==> config.mk <==
export PLATFORM = ihp-sg13g2
export DESIGN_NAME = spi_frame_master
export DESIGN_NICKNAME = d
export VERILOG_FILES = /design/src/rtl/spi_frame_master.sv
export SDC_FILE = /design/constraint.sdc
export NUM_CORES = 1
export LEC_CHECK = 0
export ABC_AREA = 1
export ABC_CLOCK_PERIOD_IN_PS = 3250
export BUFFER_PORTS_ARGS = -buffer_cell sg13g2_buf_2
export CELL_PAD_IN_SITES_DETAIL_PLACEMENT = 1
export CELL_PAD_IN_SITES_GLOBAL_PLACEMENT = 1
export CORE_MARGIN = 25
export CORE_UTILIZATION = 48
export CTS_CLUSTER_SIZE = 5
export DETAILED_ROUTE_END_ITERATION = 10
export PLACE_DENSITY = 0.95
export SYNTH_ARGS = -nofsm -noshare
export SYNTH_HDL_FRONTEND = slang
export SYNTH_SLANG_ARGS = --single-unit
==> constraint.sdc <==
create_clock -name clk -period 3.25 [get_ports clk]
set_input_delay 0.325 -clock clk [delete_from_list [all_inputs] [get_ports clk]]
set_output_delay 0.325 -clock clk [all_outputs]
set_load 0.02 [all_outputs]
==> src/rtl/spi_frame_master.sv <==
// Parallel-to-SPI frame master, mode 0, MSB-first.
// One accepted request sends one frame of 1..DATA_W bits.
module spi_frame_master #(
    parameter int DATA_W = 80,
    parameter int LEN_W  = 7,
    parameter int DIV    = 2
) (
    input  logic              clk,
    input  logic              reset_n,
    input  logic              i_start,
    input  logic [DATA_W-1:0] i_data,
    input  logic [LEN_W-1:0]  i_len,
    output logic              o_ready,
    output logic              o_done,
    output logic              o_csb,
    output logic              o_sclk,
    output logic              o_mosi
);

    typedef enum logic [2:0] {
        S_IDLE,
        S_SETUP,
        S_HIGH,
        S_LOW,
        S_HOLD,
        S_GAP
    } state_t;

    localparam int CNT_W = (DIV > 1) ? $clog2(DIV) : 1;
    localparam logic [CNT_W-1:0] CNT_END = CNT_W'(DIV - 1);
    localparam logic [LEN_W-1:0] LEN_MAX = LEN_W'(DATA_W);

    state_t            state_q, state_d;
    logic [CNT_W-1:0]  cnt_q, cnt_d;
    logic [LEN_W-1:0]  rem_q, rem_d;
    logic [DATA_W-1:0] sreg_q, sreg_d;
    logic              csb_q, csb_d;
    logic              sclk_q, sclk_d;
    logic              mosi_q, mosi_d;
    logic              done_q, done_d;
    logic              last;
    logic [LEN_W-1:0]  bit_idx;

    always_comb begin
        state_d = state_q;
        rem_d   = rem_q;
        sreg_d  = sreg_q;
        done_d  = 1'b0;
        last    = (cnt_q == CNT_END);
        cnt_d   = last ? '0 : cnt_q + CNT_W'(1);

        unique case (state_q)
            S_IDLE: begin
                cnt_d = '0;
                if (i_start && i_len != '0) begin
                    state_d = S_SETUP;
                    sreg_d  = i_data;
                    rem_d   = (i_len > LEN_MAX) ? LEN_MAX : i_len;
                end
            end
            S_SETUP: if (last) state_d = S_HIGH;
            S_HIGH: begin
                // Count drops at the end of each high phase; 1 means last bit.
                if (last) begin
                    rem_d   = rem_q - LEN_W'(1);
                    state_d = (rem_q == LEN_W'(1)) ? S_HOLD : S_LOW;
                end
            end
            S_LOW:  if (last) state_d = S_HIGH;
            S_HOLD: if (last) state_d = S_GAP;
            S_GAP: begin
                if (last) begin
                    state_d = S_IDLE;
                    done_d  = 1'b1;
                end
            end
            default: state_d = S_IDLE;
        endcase

        // Pins are registered from the next state so they never glitch.
        bit_idx = rem_d - LEN_W'(1);
        csb_d   = 1'b1;
        sclk_d  = 1'b0;
        mosi_d  = 1'b0;
        unique case (state_d)
            S_SETUP: begin
                csb_d  = 1'b0;
                mosi_d = sreg_d[bit_idx];
            end
            S_HIGH: begin
                csb_d  = 1'b0;
                sclk_d = 1'b1;
                mosi_d = mosi_q;
            end
            S_LOW: begin
                csb_d  = 1'b0;
                mosi_d = sreg_d[bit_idx];
            end
            S_HOLD: begin
                csb_d  = 1'b0;
                mosi_d = mosi_q;
            end
            default: ;
        endcase
    end

    always_ff @(posedge clk) begin
        if (!reset_n) begin
            state_q <= S_IDLE;
            cnt_q   <= '0;
            rem_q   <= '0;
            sreg_q  <= '0;
            csb_q   <= 1'b1;
            sclk_q  <= 1'b0;
            mosi_q  <= 1'b0;
            done_q  <= 1'b0;
        end else begin
            state_q <= state_d;
            cnt_q   <= cnt_d;
            rem_q   <= rem_d;
            sreg_q  <= sreg_d;
            csb_q   <= csb_d;
            sclk_q  <= sclk_d;
            mosi_q  <= mosi_d;
            done_q  <= done_d;
        end
    end

    assign o_ready = (state_q == S_IDLE);
    assign o_done  = done_q;
    assign o_csb   = csb_q;
    assign o_sclk  = sclk_q;
    assign o_mosi  = mosi_q;

endmodule

==> results of run 1 <==
-- worst max-delay path: cells and delay by family, from the launching register on --
family | cells | cell delay [ns]
flops | 1 | 0.22
simple gates | 10 | 0.99
buf+inv | 7 | 1.11
compound gates | 4 | 0.28
-- cell type report --
type	count	area (µm²)
multi-input combinational	506	4440
clock inverter	1	5.44
inverter	52	308
sequential	95	4650
timing repair buffer	151	1270
tie	95	689
clock buffer	17	749
fill	1457	7830
-- per-stage QoR --
| stage | setup WS [ns] | util [%] | instances | hold WS [ns] |
|---|---|---|---|---|
| after global routing | 0.259 | 60.8 | 917 | 0.221 |
| after floorplan | 1.39 | - | 787 | 0.315 |
| final | 0.514 | 60.8 | 917 | 0.243 |
| after detailed placement | 0.512 | 57.0 | 899 | 0.333 |
| after CTS | 0.514 | 60.8 | 917 | 0.230 |
| after global placement | 0.654 | 57.0 | 899 | 0.316 |
-- sequential cells by signal, summed over array words and instances (netlist names) --
register  cells
o_mosi        1
o_csb         1
o_done        1
o_sclk        1
rem_q         7
sreg_q       80
cnt_q         1
state_q       3
-- cell usage after synthesis --
cell | instances | share of area (%)
inv_2 | 2 | 0.15
and2_1 | 38 | 3.5
nand4_1 | 4 | 0.44
and3_1 | 1 | 0.13
nand3b_1 | 1 | 0.13
nor2b_2 | 1 | 0.13
nand2_1 | 121 | 8.9
buf_8 | 3 | 0.72
xnor2_1 | 3 | 0.44
nor2_2 | 4 | 0.44
nor2b_1 | 11 | 1.0
nand2_2 | 6 | 0.66
o21ai_1 | 84 | 7.8
nand3_1 | 36 | 3.3
a21oi_2 | 1 | 0.15
a21oi_1 | 13 | 1.2
mux2_1 | 18 | 3.3
buf_4 | 9 | 1.3
nor2_1 | 102 | 7.5
buf_2 | 14 | 1.3
nor3_1 | 9 | 0.83
xor2_1 | 1 | 0.15
dfrbpq_1 | 95 | 47
nor3_2 | 2 | 0.33
nor4_1 | 1 | 0.11
tiehi | 1 | 0.074
inv_4 | 4 | 0.44
a221oi_1 | 2 | 0.30
nand2b_1 | 47 | 4.3
inv_1 | 46 | 2.5
buf_1 | 13 | 0.96
-- routing by layer --
layer   global-route usage, %  part of all wire, %  up-vias  wire, µm
Metal1                      -                    -     2629         -
Metal2                   23.4                   56     2296     13500
Metal3                   12.8                   41      117      9850
Metal4                 0.0846                  2.5        5       606
Metal5                      0                 0.15        -        35
-- kinds of logic (layout without fill, tap and decap cells) --
group           after synthesis  after routing  share of synthesized area [%]
simple gates                384            384                           31.9
compound gates              100            100                           9.39
flops                        95             95                           47.3
buf+inv                      91            221                           7.44
mux                          18             18                           3.32
xor+xnor                      4              4                          0.591
other cells                   1             95                         0.0738
-- worst paths after layout --
check        slack [ns]          to  depth (start not counted)       start
max                0.51      o_mosi                         21  state_q[0]
min                0.24  sreg_q[32]                          2     reset_n
max reg2reg        0.51      o_mosi                         21  state_q[0]
min reg2reg        0.35      o_mosi                          2      o_mosi
-- where the power goes --
group          total [mW]  switching [mW]  internal [mW]
Sequential           1.73          0.0246           1.71
Clock                1.10           0.360          0.737
Combinational       0.548           0.343          0.205
==> metrics.md, run 1 <==
| Metric | Value |
|---|---|
| Status | finished, violations left |
| Failing checks | fanout limit |
| Drt pass-1 iters | 5 |
| WL final | 24.0 mm |
| Fin crit period | roughly 2.7 ns |
| Maximum root-to-sink buffer count | 2 |
| Dpl cell area | 11400 µm² |
| Cells after Synth | about 690 |
| DIE AREA | approximately 37000 µm² |
| Crit path DAT | around 2.9 ns |
| Vias per cell | approximately 5.5 |
| Detailed placer's ending HPWL | 19.1 mm |
| IO Count | 95 |
| Fmax | 0.365 GHz |
| Yosys warning total | 1 |
| Number of DRC markers in iteration 0 | about 250 |
| Post-CTS Resized | 0 |
| Pleak | between 400 and 500 nW |
| CP Class | reg2reg |
| Critical path startpoint category | flip-flop |
| Remaining global-route overflow | 0 |
| Clock skew | roughly 0.016 ns |
| Gpl congestion | ~0.54 |
| Clock slew at reported path FFs | roughly 0.030 ns |
| Taps Inserted | 0 |
| Die Span X | slightly below 200 µm |
| Final setup fails | 0 |
| CP cell instances | inv_1, nand3_1, nor3_1, buf_1, buf_1, buf_1, buf_1, buf_1, buf_1, nand2_1, o21ai_1, nand2_1, o21ai_1, nand2_1, nand3_1, nand3_1, nand3_1, nand3_1, a21oi_1, nand2_2, a21oi_2 |
| H-tree levels | 4 |
| Row count | 37 |
| Slew of the pin with the lowest slew margin | ~0.47 ns |
| Via count | between 5k and 6k |
| CTS tree | done |
| Hold violation total from the final report | 0 |
| Core footprint | about 20000 µm² |
| Residual DRC | 0 |
| #FFs+latches synth | 95 |
| Most frequent cells in the layout | nand2_1 (121), nor2_1 (102), dfrbpq_1 (95), tiehi (95), buf_2 (94) |
| WL per Instance | about 26 µm |
| Peak supply drop | roughly 4.7 mV |
| CTS buffer count | 17 |
| Total global-route track usage | 8.76% |
| Rel. slew slack | approximately four fifths |
| Crit path max fanout | 6 |
| Worst skew pair latency | roughly 0.3 ns |
| Post-CTS Hold Fix Bufs | 0 |
| Final Power | between 3 and 4 mW |
| Max-fanout violation count | 1 |
| Synth-to-Final Area Change | 23.2% |
| Total of max-cap violations | 0 |
| Post-route antenna net violation count | 0 |
| Most common cell after layout, fill and taps aside | nand2_1 |
| Final #Nets | a little over 1k |
| Vias in the first global route | 5345 |
| Slowest cell on crit path | nor3_1 |
| Final max-slew violation count | 0 |
| Diode count | 0 |
| Root buf cell | buf_8 |
| Seq/Total Area, Yosys | ~47% |
| Fin crit share | between 80% and 90% |
| Initial core utilization | just under 50% |
| Req. time, crit path | 3.41 ns |
| PwrDens | about 280 nW/µm² |
| Crit path top cell by count | buf_1 |
| Setup TNS | 0 ns |
| First-pass GRT wire length | 37.0 mm |
| Buffer count from post-CTS setup fixing | 0 |
| Die Y | just under 200 µm |
| Port buffer count | 94 |
| Fraction of layout cells with a size suffix above 1 | roughly 14% |
| Final instance area | roughly 12000 µm² |
| Pin count of the biggest net entering global routing | 17 |
| Synth Cell Area | between 9000 and 10000 µm² |
| Max incr delay on CP | ~0.24 ns |
| Hold Crit Class | in2reg |
| Count of cell types in the netlist | 31 |
| Initial antenna violation count | 0 |
| Avg Inst Size Synth | about 14 µm² |
| RSZ-0062 raised after global routing | no |
| Crit end category | flip-flop |
| Sink Count | 95 |
No activity file was read; power rests on OpenSTA's default activity.
==> run 2, diff against run 1 <==
Settings changed: ABC_CLOCK_PERIOD_IN_PS 3250 to 2200, CORE_UTILIZATION 48 to 40, PLACE_DENSITY 0.95 to 0.87.
Clock period 3.25 ns to 2.2 ns, I/O delays scaled along.
==> run 2 against run 1 <==
The run still ends with fanout limit unresolved. Power increased by 50%. Maximum frequency grew 32%. Via count shrank 1.7%. Clock-buffer cell count stayed put. Clock power up 46%. Combinational power is 64% higher. Register-to-register slack got worse by 0.38 ns. Hold slack got worse by 0.12 ns. Non-clock buffer count up 32. Global-route usage decreased by 1.3 points. Die area is 15% higher. Setup slack worse by 0.38 ns. Critical path type unchanged.
==> metrics.md, run 2 (same netlist as run 1, synthesis figures left out) <==
| Metric | Value |
|---|---|
| Status | finished, violations left |
| Failing checks | fanout limit |
| Setup TNS | 0 ns |
| Diode count | 0 |
| Crit path DAT | around 2.3 ns |
| Hold Crit Class | in2reg |
| First-pass GRT wire length | between 30 and 40 mm |
| Via count | 4959 |
| Metal2 WL | between 10 and 15 mm |
| Fin crit share | between 90% and 100% |
| Synth-to-Final Area Change | 28.3% |
| Largest Register | sreg_q |
| Die Span X | 207 µm |
| Sw Share | approximately a fifth |
| Root buf cell | buf_8 |
| Drt pass-1 iters | 4 |
| Initial core utilization | approximately two fifths |
| Worst skew pair latency | ~0.30 ns |
| Wire length on Metal3 | a little under 10 mm |
| Vias in the first global route | between 5k and 6k |
| Initial antenna violation count | 0 |
| Fraction of layout cells with a size suffix above 1 | a little under a fifth |
| WL per Instance | 24.5 µm |
| Critical path startpoint category | flip-flop |
| Reg power frac | approximately 50% |
| PwrDens | around 400 nW/µm² |
| WL Metal4 | about 260 µm |
| Most frequent cells in the layout | nand2_1 (116), buf_2 (112), nor2_1 (101), tiehi (95), dfrbpq_1 (93) |
| Gpl congestion | a little over 0.5 |
| Dpl cell area | ~12000 µm² |
| Post-route antenna net violation count | 0 |
| Post-CTS Hold Fix Bufs | 0 |
| Vias per cell | roughly 5.2 |
| Pin count of the biggest net entering global routing | 17 |
| Net Switching | 1.07 mW |
| IO Count | 95 |
| Remaining global-route overflow | 0 |
| DIE AREA | approximately 43000 µm² |
| Req. time, crit path | approximately 2.4 ns |
| Final instance area | approximately 13000 µm² |
| Clock slew at reported path FFs | approximately 0.03 ns |
| Residual DRC | 0 |
| Peak supply drop | roughly 7.3 mV |
| Detailed placer's ending HPWL | about 19 mm |
| Internal power | 4.00 mW |
| Fin crit period | approximately 2.1 ns |
| CP Class | reg2reg |
| Hold violation total from the final report | 0 |
| Final max-slew violation count | 0 |
| CTS tree | done |
| Max reg flops | 80 |
| H-tree levels | 4 |
| Maximum root-to-sink buffer count | 2 |
| Rel. slew slack | 85.8% |
| Crit end category | flip-flop |
| Final #Nets | roughly 1.0k |
| Crit path max fanout | 8 |
| Clock skew | about 0.0042 ns |
| Fmax | about 0.48 GHz |
| CTS buffer count | 17 |
| Total global-route track usage | between 7 and 8% |
| Number of DRC markers in iteration 0 | 148 |
| Top flop regs | sreg_q x80, rem_q x7, state_q x3 |
| Most common cell after layout, fill and taps aside | nand2_1 |
| Sink Count | between 90 and 100 |
| Total of max-cap violations | 0 |
| Final setup fails | 0 |
| Core footprint | 24200 µm² |
| Combinational share of power | between 15 and 20% |
| WL final | roughly 23 mm |
| Taps Inserted | 0 |
| Clk pwr share | 31.8% |
| Final Hold Slack | approximately 0.12 ns |
| Slew of the pin with the lowest slew margin | ~0.36 ns |
| Row count | 41 |
| Pleak | 689 nW |
| Max-fanout violation count | 1 |
| Port buffer count | 94 |
| Die Y | just over 200 µm |
==> run 2: changes by cell type in the layout (fill, tap and decap cells not counted), sizes merged <==
| cell | change |
|---|---|
| buf | +32 |
==> run 2: critical path, cell delays in order, from the launching register on <==
cell	delay, ns
dfrbpq_2	0.20
inv_2	0.04
nand3_1	0.12
nor3_2	0.13
buf_2	0.12
buf_4	0.12
buf_4	0.12
buf_2	0.14
buf_1	0.13
o21ai_1	0.10
o21ai_1	0.13
nand2_1	0.07
nand2_1	0.05
nand3_1	0.08
nand3_1	0.06
nand3_1	0.12
a21oi_2	0.10
nand2_2	0.07
a21oi_2	0.05
==> run 2: final timing paths <==
path                                  from          to  slack, ns  cells past startpoint
worst max register to register  state_q[0]      o_mosi       0.13                     18
worst max-delay path            state_q[0]      o_mosi       0.13                     18
worst min-delay path               reset_n  sreg_q[60]       0.12                      2
worst min register to register      o_mosi      o_mosi       0.32                      2
==> run 2: repair_timing <==
| item | in CTS | in global routing |
|---|---|---|
| pin swaps | 2 | 12 |
| setup buffers | 2 | 9 |
| endpoints found under the setup margin | 1 | 1 |
| gates resized for setup | 2 | 36 |
==> run 2: layer usage <==
metal / vias up / GRT usage [%] / share of wire [%]
Metal5: - / 0 / 0
Metal3: 61 / 11.7 / 43
Metal1: 2696 / - / -
Metal2: 2202 / 18.8 / 56
Metal4: 0 / 0.0833 / 1.1
==> run 2: final cells by class <==
class / instances / area [µm²]
clock inverter: 1 / 5.44
tie: 95 / 689
sequential: 95 / 4660
multi-input combinational: 506 / 4490
clock buffer: 17 / 749
inverter: 52 / 312
timing repair buffer: 183 / 1720
fill: 1783 / 11600
==> run 2: power groups by stage <==
stage | clock network, mW | registers [mW] | logic (mW)
floorplan | 0 | 2.57 | 0.575
finish | 1.61 | 2.56 | 0.899
CTS | 1.64 | 2.56 | 0.854
detailed placement | 0 | 2.58 | 0.842
global placement | 0 | 2.57 | 0.824
global route | 1.70 | 2.56 | 1.01
==> run 2: stage by stage <==
step	power, mW	util (%)	setup WS, ns	cells
CTS	5.05	51.3	0.0250	940
global placement	3.39	48.1	0.0101	920
global route	5.27	52.2	-0.00708	949
detailed placement	3.42	48.1	-0.0188	920
finish	5.07	52.2	0.132	949
floorplan	3.14	-	0.422	787
==> run 3, diff against run 2 <==
Settings changed: SETUP_SLACK_MARGIN set to 0.5.
==> run 3 against run 2 <==
The run still ends with fanout limit unresolved. Register-to-register slack improved by 0.04 ns. Combinational power increased by 3.0%. Sequential share of layout area down 0.79 points. Final cell count increased by 3.0%. Via count increased by 2.2%. Clock skew up 0.0040 ns. Non-clock buffer count rose by 15. Sequential power about the same. Design area up 2.3%.
==> metrics.md, run 3 (same netlist as run 1, synthesis figures left out) <==
| Metric | Value |
|---|---|
| Status | finished, violations left |
| Failing checks | fanout limit |
| Maximum root-to-sink buffer count | 2 |
| CP Class | reg2reg |
| Detailed placer's ending HPWL | 18.9 mm |
| Slowest cell on crit path | dfrbpq_2 |
| Root buf cell | buf_8 |
| Post-CTS Hold Fix Bufs | 0 |
| CTS buffer count | 17 |
| Diode count | 0 |
| Final setup fails | 0 |
| Vias in the first global route | approximately 5.5k |
| Max-fanout violation count | 1 |
| Internal power | around 4 mW |
| WL per Instance | 24.9 µm |
| Critical path startpoint category | flip-flop |
| Fmax | a little under 0.5 GHz |
| WL final | around 24 mm |
| Gpl congestion | 0.519 |
| Max reg flops | 80 |
| First-pass GRT wire length | 37.1 mm |
| Dpl cell area | 11600 µm² |
| Drt pass-1 iters | 4 |
| Fraction of layout cells with a size suffix above 1 | around a fifth |
| Setup TNS | 0 ns |
| Residual DRC | 0 |
| RSZ-0062 raised after global routing | yes |
| Buf/Inv on CP | 5 |
| Clock slew at reported path FFs | roughly 0.030 ns |
| Taps Inserted | 0 |
| Row count | 41 |
| Port buffer count | between 90 and 100 |
| Sink Count | 95 |
| Slew of the pin with the lowest slew margin | ~0.28 ns |
| Clock skew | 0.00821 ns |
| Final #Nets | about 1.1k |
| Vias per cell | around 5.2 |
| Crit path max fanout | 6 |
| Number of DRC markers in iteration 0 | between 200 and 300 |
| Crit path top cell by count | nand2_2 |
| Remaining global-route overflow | 0 |
| Core footprint | approximately 24000 µm² |
| Hold violation total from the final report | 0 |
| Rel. slew slack | between 80% and 90% |
| Hold Crit Class | in2reg |
| Net Switching | about 1.1 mW |
| H-tree levels | 4 |
| Total global-route track usage | under 10% |
| DIE AREA | approximately 43000 µm² |
| Most common cell after layout, fill and taps aside | buf_2 |
| Fin crit share | about 92% |
| Post-route antenna net violation count | 0 |
| Req. time, crit path | between 2 and 2.5 ns |
| Initial antenna violation count | 0 |
| Largest Register | sreg_q |
| Clk pwr share | between 30 and 40% |
| Die Span X | between 200 and 250 µm |
| Final max-slew violation count | 0 |
| Final instance area | 12900 µm² |
| Fin crit period | 2.03 ns |
| Peak supply drop | roughly 7.4 mV |
| CP cell instances | buf_2, nor3_2, buf_2, inv_4, nand2_2, nand2_2, nand2_2, nand2_2, nor2_2, nand2_2, xnor2_1, buf_8, inv_4, nand3_1, nand3_1, nand2_1, nand2_1, nand2_1, nand2_1, nand2_2, a21oi_2 |
| Register area | approximately 4700 µm² |
| Via count | 5070 |
| Worst skew pair latency | approximately 0.31 ns |
| Sw Share | 21.4% |
| IO Count | 95 |
| Synth-to-Final Area Change | 31.3% |
| PwrDens | roughly 400 nW/µm² |
| Die Y | ~210 µm |
| Crit end category | flip-flop |
| Final Power | ~5.2 mW |
| Most frequent cells in the layout | buf_2 (114), nand2_1 (108), nor2_1 (96), tiehi (95), dfrbpq_1 (91) |
| Combinational share of power | 17.9% |
| Reg power frac | 49.3% |
| CTS tree | done |
| Crit path DAT | between 2 and 2.5 ns |
| Top flop regs | sreg_q x80, rem_q x7, state_q x3 |
| Total of max-cap violations | 0 |
| Multi-input gate area | about 4500 µm² |
| Initial core utilization | approximately two fifths |
| Pin count of the biggest net entering global routing | 17 |
| Pleak | slightly below 700 nW |
| Max incr delay on CP | roughly 0.19 ns |
| Filler cells | 1768 |
| Crit path max-delay family | simple AND/OR/NAND/NOR gates |
## run 3: changes by cell type in the layout (fill, tap and decap cells not counted), moves of 2 or more
cell      previous run  this run
buf_1               55        82
nand2_1            116       108
buf_4                8         5
buf_2              112       114
nor2_1             101        96
buf_8                9        11
inv_4                4         7
dfrbpq_2             2         4
dfrbpq_1            93        91
nor2_2               5        10
inv_1               45        43
nand2_2             11        19
## run 3: power groups by stage
stage / Sequential [mW] / Clock [mW] / Combinational [mW]
floorplan: 2.57 / 0 / 0.580
global placement: 2.57 / 0 / 0.799
detailed placement: 2.58 / 0 / 0.824
CTS: 2.56 / 1.73 / 0.884
global route: 2.56 / 1.80 / 1.03
finish: 2.56 / 1.70 / 0.926
## run 3: what timing repair did
action	in CTS	in global routing
setup buffers	23	9
resized for setup	26	30
pin swaps	19	23
setup endpoints to repair	3	1
## run 3: layer usage
metal   wire [µm]  vias to the layer above  track usage (%)
Metal5          0                        -                0
Metal4        450                        0            0.114
Metal3       9930                       75             11.4
Metal2      14000                     2248             20.0
Metal1          -                     2747                -
## run 3: worst paths after layout
check,startpoint,endpoint,slack (ns),cells after the start
worst min-delay path,i_data[79],sreg_q[79],0.16,3
worst max-delay path,state_q[2],o_mosi,0.17,21
worst min register to register,cnt_q,cnt_q,0.32,1
worst max register to register,state_q[2],o_mosi,0.17,21
## run 3: final cells by class
class,instances,share of cell area [%]
Sequential cell,95,36.1
Multi-Input combinational cell,506,35.1
Timing Repair Buffer,198,14.3
Clock buffer,30,6.54
Tie cell,95,5.34
Inverter,52,2.53
Clock inverter,1,0.0422
## run 3: worst register-to-register path, delay by kind of cell, from the launching register on
| kind | cells | stage delay, ns |
|---|---|---|
| simple gates | 14 | 1.12 |
| compound gates | 1 | 0.06 |
| xor+xnor | 1 | 0.14 |
| buf+inv | 5 | 0.42 |
| flops | 1 | 0.19 |
## run 3: metrics by stage
step	instances	hold WS (ns)	utilization, %	setup slack (ns)
CTS	968	0.142	52.6	0.278
finish	977	0.161	53.4	0.173
floorplan	787	0.315	-	0.442
global placement	914	0.311	47.9	0.0199
detailed placement	914	0.324	47.9	-0.0361
global route	977	0.146	53.4	0.0310
